<file path="config.mk">
export PLATFORM = asap7
export DESIGN_NAME = simon_says_arena_flat
export DESIGN_NICKNAME = d
export VERILOG_FILES = /design/src/rtl/simon_says_arena_if.sv /design/src/rtl/simon_says_arena.sv /design/src/flat_wrapper.sv
export SDC_FILE = /design/constraint.sdc
export NUM_CORES = 1
export LEC_CHECK = 0
export ABC_AREA = 1
export ABC_CLOCK_PERIOD_IN_PS = 300
export BUFFER_PORTS_ARGS = -buffer_cell BUFx2_ASAP7_75t_R
export CORE_AREA = 1 1 10.3 10.5
export CORNER = TC
export CTS_CLUSTER_SIZE = 14
export DETAILED_ROUTE_END_ITERATION = 16
export DIE_AREA = 0 0 11.3 11.5
export GPL_TIMING_DRIVEN = 0
export PLACE_DENSITY = 0.61
export SYNTH_ARGS = -nofsm -noshare
export SYNTH_HDL_FRONTEND = slang
export SYNTH_SLANG_ARGS = --single-unit
</file>
<file path="constraint.sdc">
# times in ps, capacitances in fF
create_clock -name clk -period 300 [get_ports clk]
set_input_delay 15 -clock clk [delete_from_list [all_inputs] [get_ports clk]]
set_output_delay 15 -clock clk [all_outputs]
set_load 2 [all_outputs]
</file>
<file path="src/rtl/simon_says_arena_if.sv">
// Bus between the Simon-says arena and its players/display.
// Handshake: p_valid[i] is a press strobe with no ready. It is sampled on every rising edge; presses outside ROUND or from a locked player are dropped.
interface simon_says_arena_if #(
   parameter int N_PLAYERS = 2,
   parameter int DIR_W     = 2,
   parameter int SCORE_W   = 3
);
   logic                           start;
   logic [N_PLAYERS-1:0]           p_valid;
   logic [N_PLAYERS*DIR_W-1:0]     p_dir;
   logic [DIR_W-1:0]               random_dir;
   logic [DIR_W-1:0]               led_dir;
   logic                           led_en;
   logic [N_PLAYERS*SCORE_W-1:0]   scores;
   logic [7:0]                     round_cnt;
   logic                           game_over;
   logic [N_PLAYERS-1:0]           winner;
   logic [2:0]                     dbg_state;

   modport master (
      output start, p_valid, p_dir,
      input  random_dir, led_dir, led_en, scores, round_cnt, game_over, winner, dbg_state
   );

   modport slave (
      input  start, p_valid, p_dir,
      output random_dir, led_dir, led_en, scores, round_cnt, game_over, winner, dbg_state
   );
endinterface

</file>
<file path="src/rtl/simon_says_arena.sv">
// Multi-player Simon-says game: show a random direction, open a timed round, score presses.
// All outputs come straight from flops; dbg_state exposes the FSM for checkers.
module simon_says_arena #(
   parameter int N_PLAYERS    = 2,
   parameter int DIR_W        = 2,
   parameter int SCORE_W      = 3,
   parameter int WIN_SCORE    = 5,
   parameter int SHOW_CYCLES  = 4,
   parameter int ROUND_CYCLES = 16,
   parameter int MAX_ROUNDS   = 15,
   parameter int PENALTY      = 1
) (
   input  logic              clk,
   input  logic              rst_n,
   simon_says_arena_if.slave bus
);
   localparam int CNT_MAX = (SHOW_CYCLES > ROUND_CYCLES) ? SHOW_CYCLES : ROUND_CYCLES;
   localparam int CNT_W   = $clog2(CNT_MAX + 1);
   localparam logic [SCORE_W-1:0] SCORE_MAX = {SCORE_W{1'b1}};

   typedef enum logic [2:0] {
      S_IDLE  = 3'd0,
      S_SHOW  = 3'd1,
      S_ROUND = 3'd2,
      S_CHECK = 3'd3,
      S_OVER  = 3'd4
   } state_t;

   state_t                         state_q, state_d;
   logic [CNT_W-1:0]               cnt_q, cnt_d;
   logic [15:0]                    lfsr_q, lfsr_d;
   logic [N_PLAYERS-1:0]           lock_q, lock_d;
   logic [N_PLAYERS*SCORE_W-1:0]   scores_q, scores_d;
   logic [7:0]                     round_cnt_q, round_cnt_d;
   logic [DIR_W-1:0]               random_dir_q, random_dir_d;
   logic [DIR_W-1:0]               led_dir_q, led_dir_d;
   logic                           led_en_q, led_en_d;
   logic                           game_over_q, game_over_d;
   logic [N_PLAYERS-1:0]           winner_q, winner_d;

   logic [SCORE_W-1:0]             score_cur [N_PLAYERS];
   logic [DIR_W-1:0]               dir_in    [N_PLAYERS];
   logic [N_PLAYERS-1:0]           win_vec;
   logic [SCORE_W-1:0]             max_score;
   logic [7:0]                     round_next;
   logic                           game_end;

   for (genvar g = 0; g < N_PLAYERS; g++) begin : g_slice
      assign score_cur[g] = scores_q[g*SCORE_W +: SCORE_W];
      assign dir_in[g]    = bus.p_dir[g*DIR_W +: DIR_W];
      assign win_vec[g]   = (score_cur[g] >= SCORE_W'(WIN_SCORE));
   end

   assign round_next = round_cnt_q + 8'd1;
   assign game_end   = (|win_vec) || (round_next == 8'(MAX_ROUNDS));

   // Taps 16,14,13,11 -> bits 15,13,12,10; a non-zero seed keeps it out of the all-zero lockup.
   assign lfsr_d = {lfsr_q[14:0], lfsr_q[15] ^ lfsr_q[13] ^ lfsr_q[12] ^ lfsr_q[10]};

   always_ff @(posedge clk) begin
      if (!rst_n) begin
         state_q      <= S_IDLE;
         cnt_q        <= '0;
         lfsr_q       <= 16'hACE1;
         lock_q       <= '0;
         scores_q     <= '0;
         round_cnt_q  <= '0;
         random_dir_q <= '0;
         led_dir_q    <= '0;
         led_en_q     <= 1'b0;
         game_over_q  <= 1'b0;
         winner_q     <= '0;
      end else begin
         state_q      <= state_d;
         cnt_q        <= cnt_d;
         lfsr_q       <= lfsr_d;
         lock_q       <= lock_d;
         scores_q     <= scores_d;
         round_cnt_q  <= round_cnt_d;
         random_dir_q <= random_dir_d;
         led_dir_q    <= led_dir_d;
         led_en_q     <= led_en_d;
         game_over_q  <= game_over_d;
         winner_q     <= winner_d;
      end
   end

   always_comb begin
      state_d = state_q;
      cnt_d   = cnt_q;
      case (state_q)
         S_IDLE, S_OVER: begin
            if (bus.start) begin
               state_d = S_SHOW;
               cnt_d   = '0;
            end
         end
         S_SHOW: begin
            if (cnt_q == CNT_W'(SHOW_CYCLES - 1)) begin
               state_d = S_ROUND;
               cnt_d   = '0;
            end else begin
               cnt_d = cnt_q + CNT_W'(1);
            end
         end
         S_ROUND: begin
            // Locks are registered, so an all-locked round closes one cycle after the last press.
            if ((&lock_q) || (cnt_q == CNT_W'(ROUND_CYCLES - 1))) begin
               state_d = S_CHECK;
               cnt_d   = '0;
            end else begin
               cnt_d = cnt_q + CNT_W'(1);
            end
         end
         S_CHECK: begin
            state_d = game_end ? S_OVER : S_SHOW;
            cnt_d   = '0;
         end
         default: begin
            state_d = S_IDLE;
            cnt_d   = '0;
         end
      endcase
   end

   always_comb begin
      scores_d     = scores_q;
      lock_d       = lock_q;
      round_cnt_d  = round_cnt_q;
      random_dir_d = random_dir_q;
      case (state_q)
         S_IDLE, S_OVER: begin
            if (bus.start) begin
               scores_d     = '0;
               lock_d       = '0;
               round_cnt_d  = '0;
               random_dir_d = lfsr_q[DIR_W-1:0];
            end
         end
         S_ROUND: begin
            for (int i = 0; i < N_PLAYERS; i++) begin
               if (bus.p_valid[i] && !lock_q[i]) begin
                  lock_d[i] = 1'b1;
                  if (dir_in[i] == random_dir_q) begin
                     if (score_cur[i] != SCORE_MAX)
                        scores_d[i*SCORE_W +: SCORE_W] = score_cur[i] + SCORE_W'(1);
                  end else if ((PENALTY != 0) && (score_cur[i] != '0)) begin
                     scores_d[i*SCORE_W +: SCORE_W] = score_cur[i] - SCORE_W'(1);
                  end
               end
            end
         end
         S_CHECK: begin
            round_cnt_d = round_next;
            lock_d      = '0;
            if (!game_end) random_dir_d = lfsr_q[DIR_W-1:0];
         end
         default: ;
      endcase

      led_en_d    = (state_d == S_SHOW);
      led_dir_d   = led_en_d ? random_dir_d : '0;
      game_over_d = (state_d == S_OVER);

      max_score = '0;
      for (int i = 0; i < N_PLAYERS; i++) begin
         if (scores_d[i*SCORE_W +: SCORE_W] > max_score) max_score = scores_d[i*SCORE_W +: SCORE_W];
      end
      winner_d = '0;
      if (game_over_d) begin
         for (int i = 0; i < N_PLAYERS; i++)
            winner_d[i] = (scores_d[i*SCORE_W +: SCORE_W] == max_score);
      end
   end

   assign bus.random_dir = random_dir_q;
   assign bus.led_dir    = led_dir_q;
   assign bus.led_en     = led_en_q;
   assign bus.scores     = scores_q;
   assign bus.round_cnt  = round_cnt_q;
   assign bus.game_over  = game_over_q;
   assign bus.winner     = winner_q;
   assign bus.dbg_state  = state_q;
endmodule

</file>
<file path="src/flat_wrapper.sv">
// flat-port wrapper written by rule: the top's interface ports become plain ports
module simon_says_arena_flat 
#(
   parameter int N_PLAYERS    = 2,
   parameter int DIR_W        = 2,
   parameter int SCORE_W      = 3,
   parameter int WIN_SCORE    = 5,
   parameter int SHOW_CYCLES  = 4,
   parameter int ROUND_CYCLES = 16,
   parameter int MAX_ROUNDS   = 15,
   parameter int PENALTY      = 1
)
  (clk, rst_n, bus_start, bus_p_valid, bus_p_dir, bus_random_dir, bus_led_dir, bus_led_en, bus_scores, bus_round_cnt, bus_game_over, bus_winner, bus_dbg_state);
  simon_says_arena_if #(.N_PLAYERS(N_PLAYERS), .DIR_W(DIR_W), .SCORE_W(SCORE_W)) bus_i ();
  input  logic clk;
  input  logic rst_n;
  input wire logic [$bits(bus_i.start)-1:0] bus_start;
  input wire logic [$bits(bus_i.p_valid)-1:0] bus_p_valid;
  input wire logic [$bits(bus_i.p_dir)-1:0] bus_p_dir;
  output wire logic [$bits(bus_i.random_dir)-1:0] bus_random_dir;
  output wire logic [$bits(bus_i.led_dir)-1:0] bus_led_dir;
  output wire logic [$bits(bus_i.led_en)-1:0] bus_led_en;
  output wire logic [$bits(bus_i.scores)-1:0] bus_scores;
  output wire logic [$bits(bus_i.round_cnt)-1:0] bus_round_cnt;
  output wire logic [$bits(bus_i.game_over)-1:0] bus_game_over;
  output wire logic [$bits(bus_i.winner)-1:0] bus_winner;
  output wire logic [$bits(bus_i.dbg_state)-1:0] bus_dbg_state;
  assign bus_i.start = bus_start;
  assign bus_i.p_valid = bus_p_valid;
  assign bus_i.p_dir = bus_p_dir;
  assign bus_random_dir = bus_i.random_dir;
  assign bus_led_dir = bus_i.led_dir;
  assign bus_led_en = bus_i.led_en;
  assign bus_scores = bus_i.scores;
  assign bus_round_cnt = bus_i.round_cnt;
  assign bus_game_over = bus_i.game_over;
  assign bus_winner = bus_i.winner;
  assign bus_dbg_state = bus_i.dbg_state;
  simon_says_arena #(.N_PLAYERS(N_PLAYERS), .DIR_W(DIR_W), .SCORE_W(SCORE_W), .WIN_SCORE(WIN_SCORE), .SHOW_CYCLES(SHOW_CYCLES), .ROUND_CYCLES(ROUND_CYCLES), .MAX_ROUNDS(MAX_ROUNDS), .PENALTY(PENALTY)) u_core (.clk(clk), .rst_n(rst_n), .bus(bus_i));
endmodule
</file>
<file path="asap7_excerpts/config.mk">
# Some lines of asap7/config.mk
# The design's config.mk overrides what is set with ?=.
export DONT_USE_CELLS          = *x1p*_ASAP7* *xp*_ASAP7*
export DONT_USE_CELLS          += SDF* ICG*
export MIN_ROUTING_LAYER       ?= M2
export MIN_CLK_ROUTING_LAYER   ?= M4
export MAX_ROUTING_LAYER       ?= M7
</file>
<file path="asap7_excerpts/tech.lef">
# Some lines of asap7/lef/asap7_tech_1x_201209.lef
LAYER M2
  TYPE ROUTING ;
  DIRECTION HORIZONTAL ;
  WIDTH 0.018 ;
  PITCH 0.045 0.036 ;
END M2
LAYER M3
  TYPE ROUTING ;
  DIRECTION VERTICAL ;
  PITCH 0.036 ;
  WIDTH 0.018 ;
END M3
LAYER M4
  TYPE ROUTING ;
  DIRECTION HORIZONTAL ;
  PITCH 0.048 ;
  WIDTH 0.024 ;
END M4
LAYER M5
  TYPE ROUTING ;
  DIRECTION VERTICAL ;
  PITCH 0.048 ;
  WIDTH 0.024 ;
END M5
LAYER M6
  TYPE ROUTING ;
  DIRECTION HORIZONTAL ;
  PITCH 0.064 ;
  WIDTH 0.032 ;
END M6
LAYER M7
  TYPE ROUTING ;
  DIRECTION VERTICAL ;
  PITCH 0.064 ;
  WIDTH 0.032 ;
  TYPE ROUTING ;
  DIRECTION VERTICAL ;
END M7
# Some lines of asap7/lef/asap7sc7p5t_28_R_1x_220121a.lef
SITE asap7sc7p5t
  CLASS CORE ;
  SIZE 0.054 BY 0.270 ;
END asap7sc7p5t
</file>
<file path="asap7_excerpts/setRC.tcl">
# Some lines of asap7/setRC.tcl
# Resistance in kohm and capacitance in fF, per um of wire. Final timing uses extracted values instead.
set_layer_rc -layer M2 -resistance 4.62311E-02 -capacitance 1.84542E-01
set_layer_rc -layer M3 -resistance 3.63251E-02 -capacitance 1.53955E-01
set_layer_rc -layer M4 -resistance 2.03083E-02 -capacitance 1.89434E-01
set_layer_rc -layer M5 -resistance 1.93005E-02 -capacitance 1.71593E-01
set_layer_rc -layer M6 -resistance 1.18619E-02 -capacitance 1.76146E-01
set_layer_rc -layer M7 -resistance 1.25311E-02 -capacitance 1.47030E-01
set_wire_rc -signal -resistance 3.23151E-02 -capacitance 1.73323E-01
set_wire_rc -clock -resistance 5.13971E-02 -capacitance 1.44549E-01
</file>
<file path="asap7_excerpts/cells.lib">
/* An excerpt, not the whole library; the values are those that the flow read. It holds, for a
   selection of cell families, the type with the most instances after synthesis of the first run. It
   also covers part of the worst setup path after synthesis of the first run. Delay tables are given
   for some arcs of that path, cut to the rows and columns near its slews and loads. Of an arc's
   conditions, only those that set its delay on the path are kept. All files have the units and
   conditions of the first. Other cells, attributes and tables are omitted. */
/* asap7/lib/NLDM/asap7sc7p5t_AO_RVT_TT_nldm_211120.lib.gz */
library (asap7sc7p5t_AO_RVT_TT_nldm_211120) {
  delay_model : table_lookup;
  capacitive_load_unit (1,ff);
  leakage_power_unit : "1pW";
  time_unit : "1ps";
  voltage_unit : "1V";
  input_threshold_pct_fall : 50;
  input_threshold_pct_rise : 50;
  nom_temperature : 25;
  nom_voltage : 0.7;
  output_threshold_pct_fall : 50;
  output_threshold_pct_rise : 50;
  slew_lower_threshold_pct_fall : 10;
  slew_lower_threshold_pct_rise : 10;
  slew_upper_threshold_pct_fall : 90;
  slew_upper_threshold_pct_rise : 90;
  operating_conditions (PVT_0P7V_25C) {
    process : 1;
    temperature : 25;
    voltage : 0.7;
  }
  lu_table_template (delay_template_7x7_x1) {
    variable_1 : input_net_transition;
    variable_2 : total_output_net_capacitance;
  }
  cell (AOI21x1_ASAP7_75t_R) {
    area : 0.11664;
    pin (Y) {
      direction : output;
      function : "(!A1 * !B) + (!A2 * !B)";
      max_capacitance : 23.04;
      timing () {
        related_pin : "B";
        timing_sense : negative_unate;
        timing_type : combinational;
        when : "(A1 * !A2)";
        cell_rise (delay_template_7x7_x1) {
          index_1 ("10, 20, 40");
          index_2 ("1.44, 2.88");
          values ( \
            "14.7002, 20.4118", \
            "17.9231, 23.5692", \
            "23.2923, 30.0869" \
          );
        }
      }
    }
    pin (A1) {
      direction : input;
      capacitance : 1.11252;
    }
    pin (A2) {
      direction : input;
      capacitance : 0.963289;
    }
    pin (B) {
      direction : input;
      capacitance : 1.13437;
    }
  }
}
/* asap7/lib/NLDM/asap7sc7p5t_INVBUF_RVT_TT_nldm_220122.lib.gz */
library (asap7sc7p5t_INVBUF_RVT_TT_nldm_211120) {
  cell (INVx1_ASAP7_75t_R) {
    area : 0.04374;
    leakage_power () {
      value : 51.1588;
    }
    pin (Y) {
      direction : output;
      function : "!A";
      max_capacitance : 46.08;
    }
    pin (A) {
      direction : input;
      capacitance : 0.619928;
    }
  }
}
/* asap7/lib/NLDM/asap7sc7p5t_OA_RVT_TT_nldm_211120.lib.gz */
library (asap7sc7p5t_OA_RVT_TT_nldm_211120) {
  cell (OAI21x1_ASAP7_75t_R) {
    area : 0.11664;
    leakage_power () {
      value : 140.085;
    }
    pin (Y) {
      direction : output;
      function : "(!A1 * !A2) + (!B)";
      max_capacitance : 46.08;
    }
    pin (A1) {
      direction : input;
      capacitance : 1.1124;
    }
    pin (A2) {
      direction : input;
      capacitance : 0.952497;
    }
    pin (B) {
      direction : input;
      capacitance : 1.25069;
    }
  }
}
/* asap7/lib/NLDM/asap7sc7p5t_SEQ_RVT_TT_nldm_220123.lib */
library (asap7sc7p5t_SEQ_RVT_TT_nldm_220123) {
  lu_table_template (delay_template_7x7) {
    variable_1 : input_net_transition;
    variable_2 : total_output_net_capacitance;
  }
  cell (DFFHQNx1_ASAP7_75t_R) {
    area : 0.2916;
    leakage_power () {
      value : 229.737;
    }
    pin (QN) {
      direction : output;
      function : "IQN";
      max_capacitance : 46.08;
      timing () {
        related_pin : "CLK";
        timing_sense : non_unate;
        timing_type : rising_edge;
        cell_rise (delay_template_7x7) {
          index_1 ("5, 10");
          index_2 ("2.88, 5.76");
          values ( \
            "59.6949, 73.0025", \
            "61.4278, 74.7336" \
          );
        }
      }
    }
    pin (CLK) {
      direction : input;
      capacitance : 0.474736;
    }
    pin (D) {
      direction : input;
      capacitance : 0.558822;
    }
    ff (IQN,IQNN) {
      clocked_on : "CLK";
      next_state : "!D";
    }
  }
}
/* asap7/lib/NLDM/asap7sc7p5t_SIMPLE_RVT_TT_nldm_211120.lib.gz */
library (asap7sc7p5t_SIMPLE_RVT_TT_nldm_211120) {
  lu_table_template (delay_template_7x7_x1) {
    variable_1 : input_net_transition;
    variable_2 : total_output_net_capacitance;
  }
  cell (NAND2x1_ASAP7_75t_R) {
    area : 0.08748;
    leakage_power () {
      value : 91.2355;
    }
    pin (Y) {
      direction : output;
      function : "(!A) + (!B)";
      max_capacitance : 46.08;
    }
    pin (A) {
      direction : input;
      capacitance : 0.990183;
    }
    pin (B) {
      direction : input;
      capacitance : 0.990331;
    }
  }
  cell (NAND3x1_ASAP7_75t_R) {
    area : 0.16038;
    pin (Y) {
      direction : output;
      function : "(!A) + (!B) + (!C)";
      max_capacitance : 46.08;
      timing () {
        related_pin : "A";
        timing_sense : negative_unate;
        timing_type : combinational;
        cell_fall (delay_template_7x7_x1) {
          index_1 ("20, 40");
          index_2 ("0.72, 1.44");
          values ( \
            "10.548, 13.2876", \
            "13.0771, 16.8545" \
          );
        }
      }
    }
    pin (A) {
      direction : input;
      capacitance : 1.29358;
    }
    pin (B) {
      direction : input;
      capacitance : 1.26033;
    }
    pin (C) {
      direction : input;
      capacitance : 1.208;
    }
  }
  cell (NOR2x1_ASAP7_75t_R) {
    area : 0.08748;
    leakage_power () {
      value : 82.0628;
    }
    pin (Y) {
      direction : output;
      function : "(!A * !B)";
      max_capacitance : 46.08;
      timing () {
        related_pin : "B";
        timing_sense : negative_unate;
        timing_type : combinational;
        cell_fall (delay_template_7x7_x1) {
          index_1 ("10, 20, 40, 80, 160");
          index_2 ("0.72, 1.44, 2.88");
          values ( \
            "9.06089, 11.5417, 16.4448", \
            "11.6821, 14.8341, 19.867", \
            "15.2783, 19.5744, 26.2043", \
            "20.1884, 25.9605, 35.1044", \
            "26.9752, 34.8514, 47.2917" \
          );
        }
      }
    }
    pin (A) {
      direction : input;
      capacitance : 1.00136;
    }
    pin (B) {
      direction : input;
      capacitance : 1.01718;
    }
  }
}
</file>
# [Word level (Yosys, flattened, before mapping)]
# Cells that the tools add are included.
[classes] add_sub_neg=6 magnitude_cmp=4 eq_ne=18 n_mux=30 n_bitwise=3 reduce_logical=19
[ops] cell="3-bit 2-to-1 mux" n=14
[ops] cell="8-bit one-hot mux with 2 select lines" n=1
[ops] cell="5-bit 2-to-1 mux" n=3
[ops] cell="5-bit one-hot mux with 3 select lines" n=1
[ops] cell="3-bit one-hot mux with 4 select lines" n=1
[ops] cell="6-bit one-hot mux with 2 select lines" n=1
[ops] cell="3-bit nonzero test" n=3
[ops] cell="8-bit by 1-bit adder with 8-bit output, second input constant" n=1
[ops] cell="8-bit by 4-bit == test with 1-bit output, second input constant" n=1
[ops] cell="8-bit 2-to-1 mux" n=1
[ops] cell="2-bit AND reduction" n=4
[ops] cell="3-bit by 1-bit adder with 3-bit output, second input constant" n=2
[ops] cell="3-bit by 1-bit == test with 1-bit output, second input constant" n=2
[ops] cell="3-bit by 2-bit == test with 1-bit output, second input constant" n=2
[ops] cell="3-bit == test" n=2
[ops] cell="3-bit == test, second input constant" n=2
[ops] cell="3-bit greater-or-equal comparator, second input constant" n=2
[ops] cell="2-bit 2-to-1 mux" n=3
[ops] cell="6-bit 2-to-1 mux" n=1
[ops] cell="3-bit inequality test, second input constant" n=2
[ops] cell="2-bit one-hot mux with 3 select lines" n=1
[ops] cell="3-bit AND reduction" n=2
[ops] cell="3-bit by 1-bit subtractor with 3-bit output, second input constant" n=2
[ops] cell="5-bit by 1-bit adder with 5-bit output, second input constant" n=1
[ops] cell="16 further kinds" n=25
[word_totals] reg_bits=48 in_bits=9 output_inout_bits=25 elab_cells=92

# [Longest topological paths before layout]
# Gate-level depths: netlist of the first run.
[depth] word_depth=10 depth_mapped=11 mapped_depth_nobuf=11

# [Least setup slack after synthesis of the first run]
# No wires, ideal clock.
[synth_path] path_kind="flip-flop to flip-flop" from="reg u_core.state_q[1], in the netlist u_core.bus.dbg_state[1]" to="reg u_core.winner_q[0], in the netlist u_core.bus.winner[0]" setup_time_ps=21.0 arrival_ps=264.1 required_ps=279.0 setup_slack_ps=14.9 stages_incl_launch_ff=11 n_path_buf=0 period_less_slack_ps=285.1 path_cell_list="DFFHQNx1 INVx5 NAND3x2 NOR2x1 INVx1 NOR2x1 AOI21x1 NOR2x1 AOI21x1 NAND3x1 AOI21x1"
[synth_via] elab_chain_len=8 word_cells_on_any_way=18 cone_classes="order compare (2); eq/ne (6); mux (7); reduce/logical (3)"
[synth_rtl] element="start, declared" line_no="simon_says_arena.sv:29" rtl="state_t state_q, state_d;"
[synth_rtl] element="start signal, assigned" line_no="simon_says_arena.sv:74" rtl="state_q <= state_d;"
[synth_rtl] element="3-bit == test or 3-bit zero test (tied branches)" line_no="simon_says_arena.sv:91, simon_says_arena.sv:131"
[synth_rtl] element="2-bit OR reduction" line_no="simon_says_arena.sv:91, simon_says_arena.sv:131"
[synth_rtl] element="6-bit one-hot mux with 2 select lines" line_no="simon_says_arena.sv:131" rtl="case (state_q)"
[synth_rtl] element="3-bit by 1-bit > comparator with 1-bit output" line_no="simon_says_arena.sv:167" rtl="if (scores_d[i*SCORE_W +: SCORE_W] > max_score) max_score = scores_d[i*SCORE_W +: SCORE_W];"
[synth_rtl] element="3-bit 2-to-1 mux" line_no="simon_says_arena.sv:167"
[synth_rtl] element="3-bit > comparator" line_no="simon_says_arena.sv:167"
[synth_rtl] element="3-bit 2-to-1 mux" line_no="simon_says_arena.sv:167"
[synth_rtl] element="3-bit == test" line_no="simon_says_arena.sv:172" rtl="winner_d[i] = (scores_d[i*SCORE_W +: SCORE_W] == max_score);"
[synth_rtl] element="end signal, assigned" line_no="simon_says_arena.sv:84" rtl="winner_q <= winner_d;"
[synth_rtl] element="end, declared" line_no="simon_says_arena.sv:39" rtl="logic [N_PLAYERS-1:0] winner_q, winner_d;"
# Parallel ways exist; a longest one is shown, timed or not.
# A chain may end at the register's enable or synchronous reset.

# [Worst setup path after layout of the first run]
# Ends and elaborated chain as after synthesis.

# [The excerpt's cells in the synthesized netlist of the first run]
[synth_cell_usage] cell="INVx1" n=53 total_area_um2=2.318
[synth_cell_usage] cell="DFFHQNx1" n=47 total_area_um2=13.705
[synth_cell_usage] cell="NOR2x1" n=45 total_area_um2=3.937
[synth_cell_usage] cell="NAND2x1" n=39 total_area_um2=3.412
[synth_cell_usage] cell="OAI21x1" n=25 total_area_um2=2.916
[synth_cell_usage] cell="AOI21x1" n=18 total_area_um2=2.100
[synth_cell_usage] cell="NAND3x1" n=5 total_area_um2=0.802
[synth_cell_usage] cell="types not in the excerpt (21)" n=81 total_area_um2=8.763
[synth_cell_usage] cell="total" n=313 total_area_um2=37.952

# [Worst setup path after synthesis of the first run, arc by arc]
# No wires, ideal clock.
[synth_launch] path_kind="flip-flop to flip-flop" launch_clock_arrival_ps=0.0
[synth_path_arcs] cell="DFFHQNx1" pins="CLK to QN" edge_in_out="rise to rise" input_slew_ps=0.0 output_load_fF=5.67 cell_delay_ps=70.9
[synth_path_arcs] cell="INVx5" pins="A to Y" edge_in_out="rise to fall" input_slew_ps=60.1 output_load_fF=5.18 cell_delay_ps=17.3
[synth_path_arcs] cell="NAND3x2" pins="A to Y" edge_in_out="fall to rise" input_slew_ps=19.7 output_load_fF=10.11 cell_delay_ps=33.3
[synth_path_arcs] cell="NOR2x1" pins="B to Y" edge_in_out="rise to fall" input_slew_ps=62.2 output_load_fF=1.87 cell_delay_ps=25.5
[synth_path_arcs] cell="INVx1" pins="A to Y" edge_in_out="fall to rise" input_slew_ps=27.2 output_load_fF=1.02 cell_delay_ps=14.8
[synth_path_arcs] cell="NOR2x1" pins="B to Y" edge_in_out="rise to fall" input_slew_ps=16.6 output_load_fF=0.96 cell_delay_ps=11.8
[synth_path_arcs] cell="AOI21x1" pins="A2 to Y" edge_in_out="fall to rise" input_slew_ps=14.4 output_load_fF=3.59 cell_delay_ps=24.0
[synth_path_arcs] cell="NOR2x1" pins="A to Y" edge_in_out="rise to fall" input_slew_ps=39.1 output_load_fF=1.13 cell_delay_ps=20.1
[synth_path_arcs] cell="AOI21x1" pins="B to Y" edge_in_out="fall to rise" input_slew_ps=20.1 output_load_fF=2.28 cell_delay_ps=21.3
[synth_path_arcs] cell="NAND3x1" pins="A to Y" edge_in_out="rise to fall" input_slew_ps=28.3 output_load_fF=0.96 cell_delay_ps=12.7
[synth_path_arcs] cell="AOI21x1" pins="A2 to Y" edge_in_out="fall to rise" input_slew_ps=16.0 output_load_fF=0.56 cell_delay_ps=12.4
[synth_path_end] arrival_ps=264.1 required_ps=279.0 setup_slack_ps=14.9

==> results of run 1 <==
through the flow:
stage	util (%)	instance area (sq um)	hold WS (ps)
finish	52.0	44.1	5.24
global route	52.0	44.1	5.72
CTS	51.5	43.7	4.39
detailed placement	49.9	42.3	46.5
global placement	49.9	42.3	46.1
floorplan	-	38.0	45.7
critical path, delay by kind of cell (launching register included):
kind / cells / cell delay (ps)
flops: 1 / 82
buf+inv: 3 / 44
compound gates: 4 / 75
simple gates: 2 / 37
xor+xnor: 1 / 36
flip-flops by register name, indices dropped and copies added (netlist names):
signal and flops:
u_core.bus.dbg_state 2, u_core.bus.game_over 1, u_core.bus.led_dir 2, u_core.bus.led_en 1
u_core.bus.random_dir 2, u_core.bus.round_cnt 8, u_core.bus.scores 6, u_core.bus.winner 2
u_core.cnt_q 5, u_core.lfsr_q 16, u_core.lock_q 2
kinds of logic (layout without fill, tap and decap cells):
family	Yosys count	after routing	share of synthesized area, %
and+or+nand+nor	118	118	29.6
AOI/OAI and AO/OA	73	73	21.7
buffers and inverters	65	116	8.34
DFF	47	47	36.1
xor gates and xnor gates	10	10	4.26
area by class of cell:
cell class	instances	area [sq um]
inverter	59	2.73
fill	472	40.7
tap	68	1.98
clock inverter	3	0.292
clock buffer	5	0.365
timing repair buffer	43	3.27
sequential	47	13.7
buffer	6	0.452
multi-input combinational	201	21.3
report_power, final:
part,total (mW),switching [mW],internal (mW)
clock network,0.0927,0.0693,0.0234
registers,0.196,0.00516,0.191
logic,0.0452,0.0269,0.0183
metal layers:
layer / up-vias / global-route usage [%] / routed length, microns
M1: 1078 / - / -
M2: 1334 / 14.7 / 288
M3: 69 / 12.7 / 309
M4: 26 / 1.96 / 29
M5: 0 / 1.77 / 21
M6: 0 / 0 / 0
M7: - / 0 / 0
placed cells by master (no fill, tap or decap), drive strengths merged:
master  netlist  final
NOR2         46     46
AND3          8      8
NOR3          3      3
INV          59     62
AND2         12     12
NAND2        40     40
DFFHQN       47     47
BUF           6     54
AOI211        1      1
AO22          3      3
XOR2          6      6
AOI21        18     18
OAI21        25     25
OR3           2      2
AND4          1      1
NAND3         6      6
XNOR2         4      4
AO21         12     12
AOI22         1      1
OA211         8      8
OA21          5      5
how the worst max path moves through the flow:
stage / from / to / slack (ps)
after floorplan: u_core.bus.dbg_state[1] / u_core.bus.winner[0] / 15
after global placement: u_core.bus.dbg_state[1] / u_core.bus.winner[0] / -6
after detailed placement: u_core.bus.dbg_state[1] / u_core.bus.winner[0] / -6
after CTS: u_core.bus.random_dir[0] / u_core.bus.winner[0] / 5
after global routing: u_core.bus.dbg_state[1] / u_core.bus.winner[0] / -3
final: u_core.bus.dbg_state[1] / u_core.bus.winner[0] / 8
what timing repair did:
action,4_1_cts,5_1_grt
resized for setup,3,3
pin swaps,2,0
endpoints found under the hold margin,6,0
setup endpoints to repair,8,4
setup buffers,6,3
hold buffers,2,0
==> out/qor.txt, run 1 <==
==================================================================================
Total of buffers placed on input and output ports                               32
Worst flop-to-flop path startpoint                                    u_core.bus.dbg_state[1]
Pin count of the biggest net entering global routing                            17
Most used flip-flop cell after synthesis                              DFFHQNx1_ASAP7_75t_R
Detailed-placement wirelength estimate                                 511 microns
Cell types with the highest counts after synthesis                    INVx1_ASAP7_75t_R (53), DFFHQNx1_ASAP7_75t_R (47), NOR2x1_ASAP7_75t_R (45), NAND2x1_ASAP7_75t_R (39), OAI21x1_ASAP7_75t_R (25)
Async set or reset register ratio after synthesis                               0%
Final number of max-transition violations                                        0
Count of final hold-check violations                                             0
Peak clock frequency supported by timing                                  3.42 GHz
Crit path setup slack, layout                                              7.98 ps
Minimum setup slack after placement                                       -6.14 ps
CP max stage cell                                                     DFFHQNx2_ASAP7_75t_R
First-pass GRT wire length                                                 1.07 mm
Setup Viol. Count Final                                                          0
Hold Path Depth                                                                  4
Total placed cells including tap cells                                         413
Clock Tree Buf Depth                                                             2
Most frequent cell on the critical path                               OAI21x1_ASAP7_75t_R
Gr usage total                                                               6.37%
Clock latency at the later pin of the worst-skew pair                        60 ps
Cell depth of the worst flop-to-flop path                                       10
Cell count after synthesis                                                     313
Status                                                                complete, no violations
Endpoint type of the worst setup path                                         flop
Worst-case vdd ir drop                                                     2510 uV
Post-synthesis cell type count                                                  28
Flip-flop and latch count after synthesis                                       47
RSZ-0062 raised after global routing                                           yes
Via count of the routed design                                                2507
Fraction of post-synthesis cell area in the top cell type by area            36.1%
Synth warnings                                                                   1
Ratio of cells with drive above 1 in the final layout                        29.1%
Number of core rows                                                             34
Area of the core region                                                 84.8 sq um
CTS tree                                                                      done
Leakage power                                                              40.6 nW
Signed area change from the synthesized netlist to the final layout          16.1%
Horizontal extent of the die                                          11.3 microns
Sequential cell area fraction in the yosys report                            36.1%
Final-layout setup total negative slack                                       0 ps
Number of global-route vias before repair                                     2418
Largest fanout on the critical path                                              7
Minimum period implied by the final worst setup slack                       292 ps
Mean Syn Cell Area                                                     0.121 sq um
Synthesized area                                                        38.0 sq um
# clock sinks                                                                   47
Final worst-path cycle share                                                 97.3%
I/O Pins                                                                        34
CTS HTree Levels                                                                 2
Slew HR                                                                      69.5%
Count of maximum capacitance violations                                          0
Cell type with the largest total area after synthesis                 DFFHQNx1_ASAP7_75t_R
Finished Layout Cells                                                          432
Main area contributors after synthesis                                DFFHQNx1_ASAP7_75t_R (36%), NOR2x1_ASAP7_75t_R (10%), NAND2x1_ASAP7_75t_R (9.0%), OAI21x1_ASAP7_75t_R (7.7%), INVx1_ASAP7_75t_R (6.1%)
Hold_sp                                                                  bus_start
Power Total                                                               0.334 mW
R2r endpoint                                                          u_core.bus.winner[0]
CTS Buf Count                                                                    5
Arrival time at the worst endpoint                                          336 ps
Crit path required time                                                     344 ps
Worst hold path class                                                 input pin to flop
Cell with the most instances after synthesis                          INVx1_ASAP7_75t_R
Hold EP                                                               u_core.cnt_q[1]
Worst Max-Slew Pin Slew                                                    97.5 ps
Power per cell area                                                   7570 mW/mm^2
Critical Path Start Type                                                      flop
Worst setup skew after layout                                              6.01 ps
Height of the die                                                     11.5 microns
Synth Net Count                                                                322
Routability-driven placement congestion ratio                                0.543
Starting Density                                                             44.8%
Worst stage delay on the critical path                                       82 ps
Die area                                                                 130 sq um
Iteration-0 DRC count of the detailed router                                    37
CTS clk-pin slew, worst paths                                                48 ps
Remaining Overflow, GRT                                                          0
Mean routed wirelength per cell                                       1.50 microns
Antenna Nets Post-Route                                                          0
Router iterations before antenna repair                                          2
Cell at the root of the clock tree                                    BUFx2_ASAP7_75t_R
Cell Chain, Critical Path                                             INVx5, NAND3x2, OAI21x1, INVx2, NAND2x1, OAI21x1, XOR2x1, INVx2, OAI21x1, AOI21x1
Critical Setup Path Class                                             flop to flop
Post-detailed-routing wire length                                      648 microns
Net count, final                                                               372
DRC violations left                                                              0
Detail-routed via count per cell                                              5.80
Antenna diode instance count                                                     0
Internal reg-to-reg setup slack                                               8 ps
==================================================================================
(Power assumes the default switching activity.)
==> run 2: changes to the inputs <==
- CTS_BUF_LIST: default -> BUFx16f_ASAP7_75t_R
==> run 2 against run 1 <==
Against the previous run: critical path depth unchanged; via count down 1.0%; sequential cell count unchanged; first-iteration DRC count is 38% lower; critical path type unchanged; critical endpoint unchanged; die area stayed put; largest cell class unchanged; worst setup slack better by 6.4 ps; hold slack better by 14 ps; core utilization grew 0.74 points; count of clock-buffer cells in the layout unchanged.
==> out/qor.txt, run 2 (synthesis results as in run 1) <==
==================================================================================
Die area                                                                 130 sq um
Count of maximum capacitance violations                                          0
Routability-driven placement congestion ratio                                0.543
Largest fanout on the critical path                                              8
Power Total                                                               0.445 mW
Power per cell area                                                   9960 mW/mm^2
Source of the critical timing path                                    u_core.bus.dbg_state[1]
R2r endpoint                                                          u_core.bus.winner[0]
Count of final hold-check violations                                             0
Critical Path Start Type                                                      flop
Number of hold buffers added after cts                                           0
Worst stage delay on the critical path                                       74 ps
Clock latency at the later pin of the worst-skew pair                        42 ps
Slew HR                                                                      70.4%
RSZ-0062 raised after global routing                                            no
Total placed cells including tap cells                                         413
Ratio of cells with drive above 1 in the final layout                        26.9%
M2 Wirelength                                                          288 microns
Cell at the root of the clock tree                                    BUFx16f_ASAP7_75t_R
Internal reg-to-reg setup slack                                              14 ps
Most common library cell in the layout ignoring fill and taps         INVx1_ASAP7_75t_R
Number of global-route vias before repair                                     2380
Worst hold path class                                                 input pin to flop
Worst Max-Slew Pin Slew                                                    94.6 ps
CTS tree                                                                      done
Starting Density                                                             44.8%
Total cell area at the placement stage                                  42.3 sq um
Height of the die                                                     11.5 microns
Arrival time at the worst endpoint                                          313 ps
Via count of the routed design                                                2482
Number of core rows                                                             34
Crit path setup slack, layout                                              14.3 ps
CTS clk-pin slew, worst paths                                                12 ps
CTS HTree Levels                                                                 2
Router iterations before antenna repair                                          2
Worst flop-to-flop path startpoint                                    u_core.bus.dbg_state[1]
CP max stage cell                                                     DFFHQNx2_ASAP7_75t_R
I/O Pins                                                                        34
Remaining Overflow, GRT                                                          0
CTS Buf Count                                                                    5
Worst path bufs/invs                                                             3
Critical Setup Path Class                                             flop to flop
Worst-case vdd ir drop                                                     3440 uV
Final number of max-transition violations                                        0
Gr usage total                                                               6.35%
DRC violations left                                                              0
Timing endpoint of the critical path                                  u_core.bus.winner[0]
Area of the core region                                                 84.8 sq um
Layout fillers                                                                 458
Minimum period implied by the final worst setup slack                       286 ps
Final standard cell utilization of the core                                  52.7%
Minimum setup slack after placement                                       -6.14 ps
Status                                                                complete, no violations
Iteration-0 DRC count of the detailed router                                    23
Worst setup skew after layout                                              3.03 ps
Max reg flops                                                                   16
Detailed-routed wire length on M4                                       32 microns
Peak clock frequency supported by timing                                  3.50 GHz
Setup Viol. Count Final                                                          0
Antenna Nets Post-Route                                                          0
Final worst-path cycle share                                                 95.2%
Signed area change from the synthesized netlist to the final layout          17.8%
Most frequent cell on the critical path                               OAI21x1_ASAP7_75t_R
Clock Tree Buf Depth                                                             2
Detail-routed via count per cell                                              5.84
M3 routed WL                                                           301 microns
Post-route worst hold slack                                                18.9 ps
Top reg by flops                                                      u_core.lfsr_q
Pin count of the biggest net entering global routing                            17
Crit path required time                                                     328 ps
Net count, final                                                               365
Final-layout setup total negative slack                                       0 ps
Finished Layout Cells                                                          425
# clock sinks                                                                   47
First-pass GRT wire length                                                 1.06 mm
Post-route cell area                                                    44.7 sq um
Most frequent cells in the layout                                     INVx1_ASAP7_75t_R (53), DFFHQNx1_ASAP7_75t_R (46), NOR2x1_ASAP7_75t_R (43)
Cell Chain, Critical Path                                             INVx5, NAND3x2, OAI21x1, INVx2, NAND2x1, OAI21x1, XOR2x1, INVx2, OAI21x1, AOI21x1
Post-detailed-routing wire length                                      643 microns
Mean routed wirelength per cell                                       1.51 microns
Antenna diode instance count                                                     0
Critical Path Stages                                                            10
Cell depth of the worst flop-to-flop path                                       10
Leakage power                                                              41.7 nW
Kind of cell adding the most delay to the critical path               compound AO/OA/AOI/OAI gates
Endpoint type of the worst setup path                                         flop
Total of buffers placed on input and output ports                               32
Horizontal extent of the die                                          11.3 microns
Detailed-placement wirelength estimate                                 511 microns
==================================================================================
run 2: timing repair:
| item | 4_1_cts | 5_1_grt |
|---|---|---|
| setup endpoints to repair | 4 | 5 |
| pin swaps | 1 | 1 |
| resized for setup | 1 | 2 |
| setup buffers | 1 | 3 |
run 2: cell type report:
cell class	count	area (sq um)	share of cell area [%]
multi-input combinational	201	21.2	47.4
inverter	59	2.71	6.07
clock inverter	3	0.292	0.652
sequential	47	13.7	30.7
timing repair buffer	36	2.74	6.13
tap	68	1.98	4.44
buffer	6	0.452	1.01
clock buffer	5	1.60	3.59
run 2: worst min-delay path by stage:
stage	startpoint	to	slack, ps	cells after the start
after floorplan	u_core.lfsr_q[9]	u_core.lfsr_q[10]	46	1
after global placement	u_core.lfsr_q[9]	u_core.lfsr_q[10]	46	1
after detailed placement	u_core.lfsr_q[4]	u_core.lfsr_q[5]	47	1
after CTS	rst_n	u_core.lfsr_q[0]	18	3
after global routing	rst_n	u_core.lfsr_q[0]	20	3
final	rst_n	u_core.lfsr_q[0]	19	3
run 2: worst min-delay path: stages:
cell                 delay [ps]
BUFx2_ASAP7_75t_R            27
OAI21x1_ASAP7_75t_R          11
AO21x1_ASAP7_75t_R           17
run 2: power by group:
group	switching, mW	internal, mW	leakage, nW
Clock	0.0803	0.121	2.92
Sequential	0.00515	0.194	10.5
Combinational	0.0264	0.0177	28.3
run 2: layer usage:
layer | part of all wire (%) | GRT usage, % | vias to the layer above
M1 | - | - | 1064
M2 | 45 | 14.8 | 1315
M3 | 47 | 12.5 | 73
M4 | 5.0 | 1.86 | 30
M5 | 3.3 | 1.96 | 0
M6 | 0 | 0 | 0
M7 | 0 | 0 | -
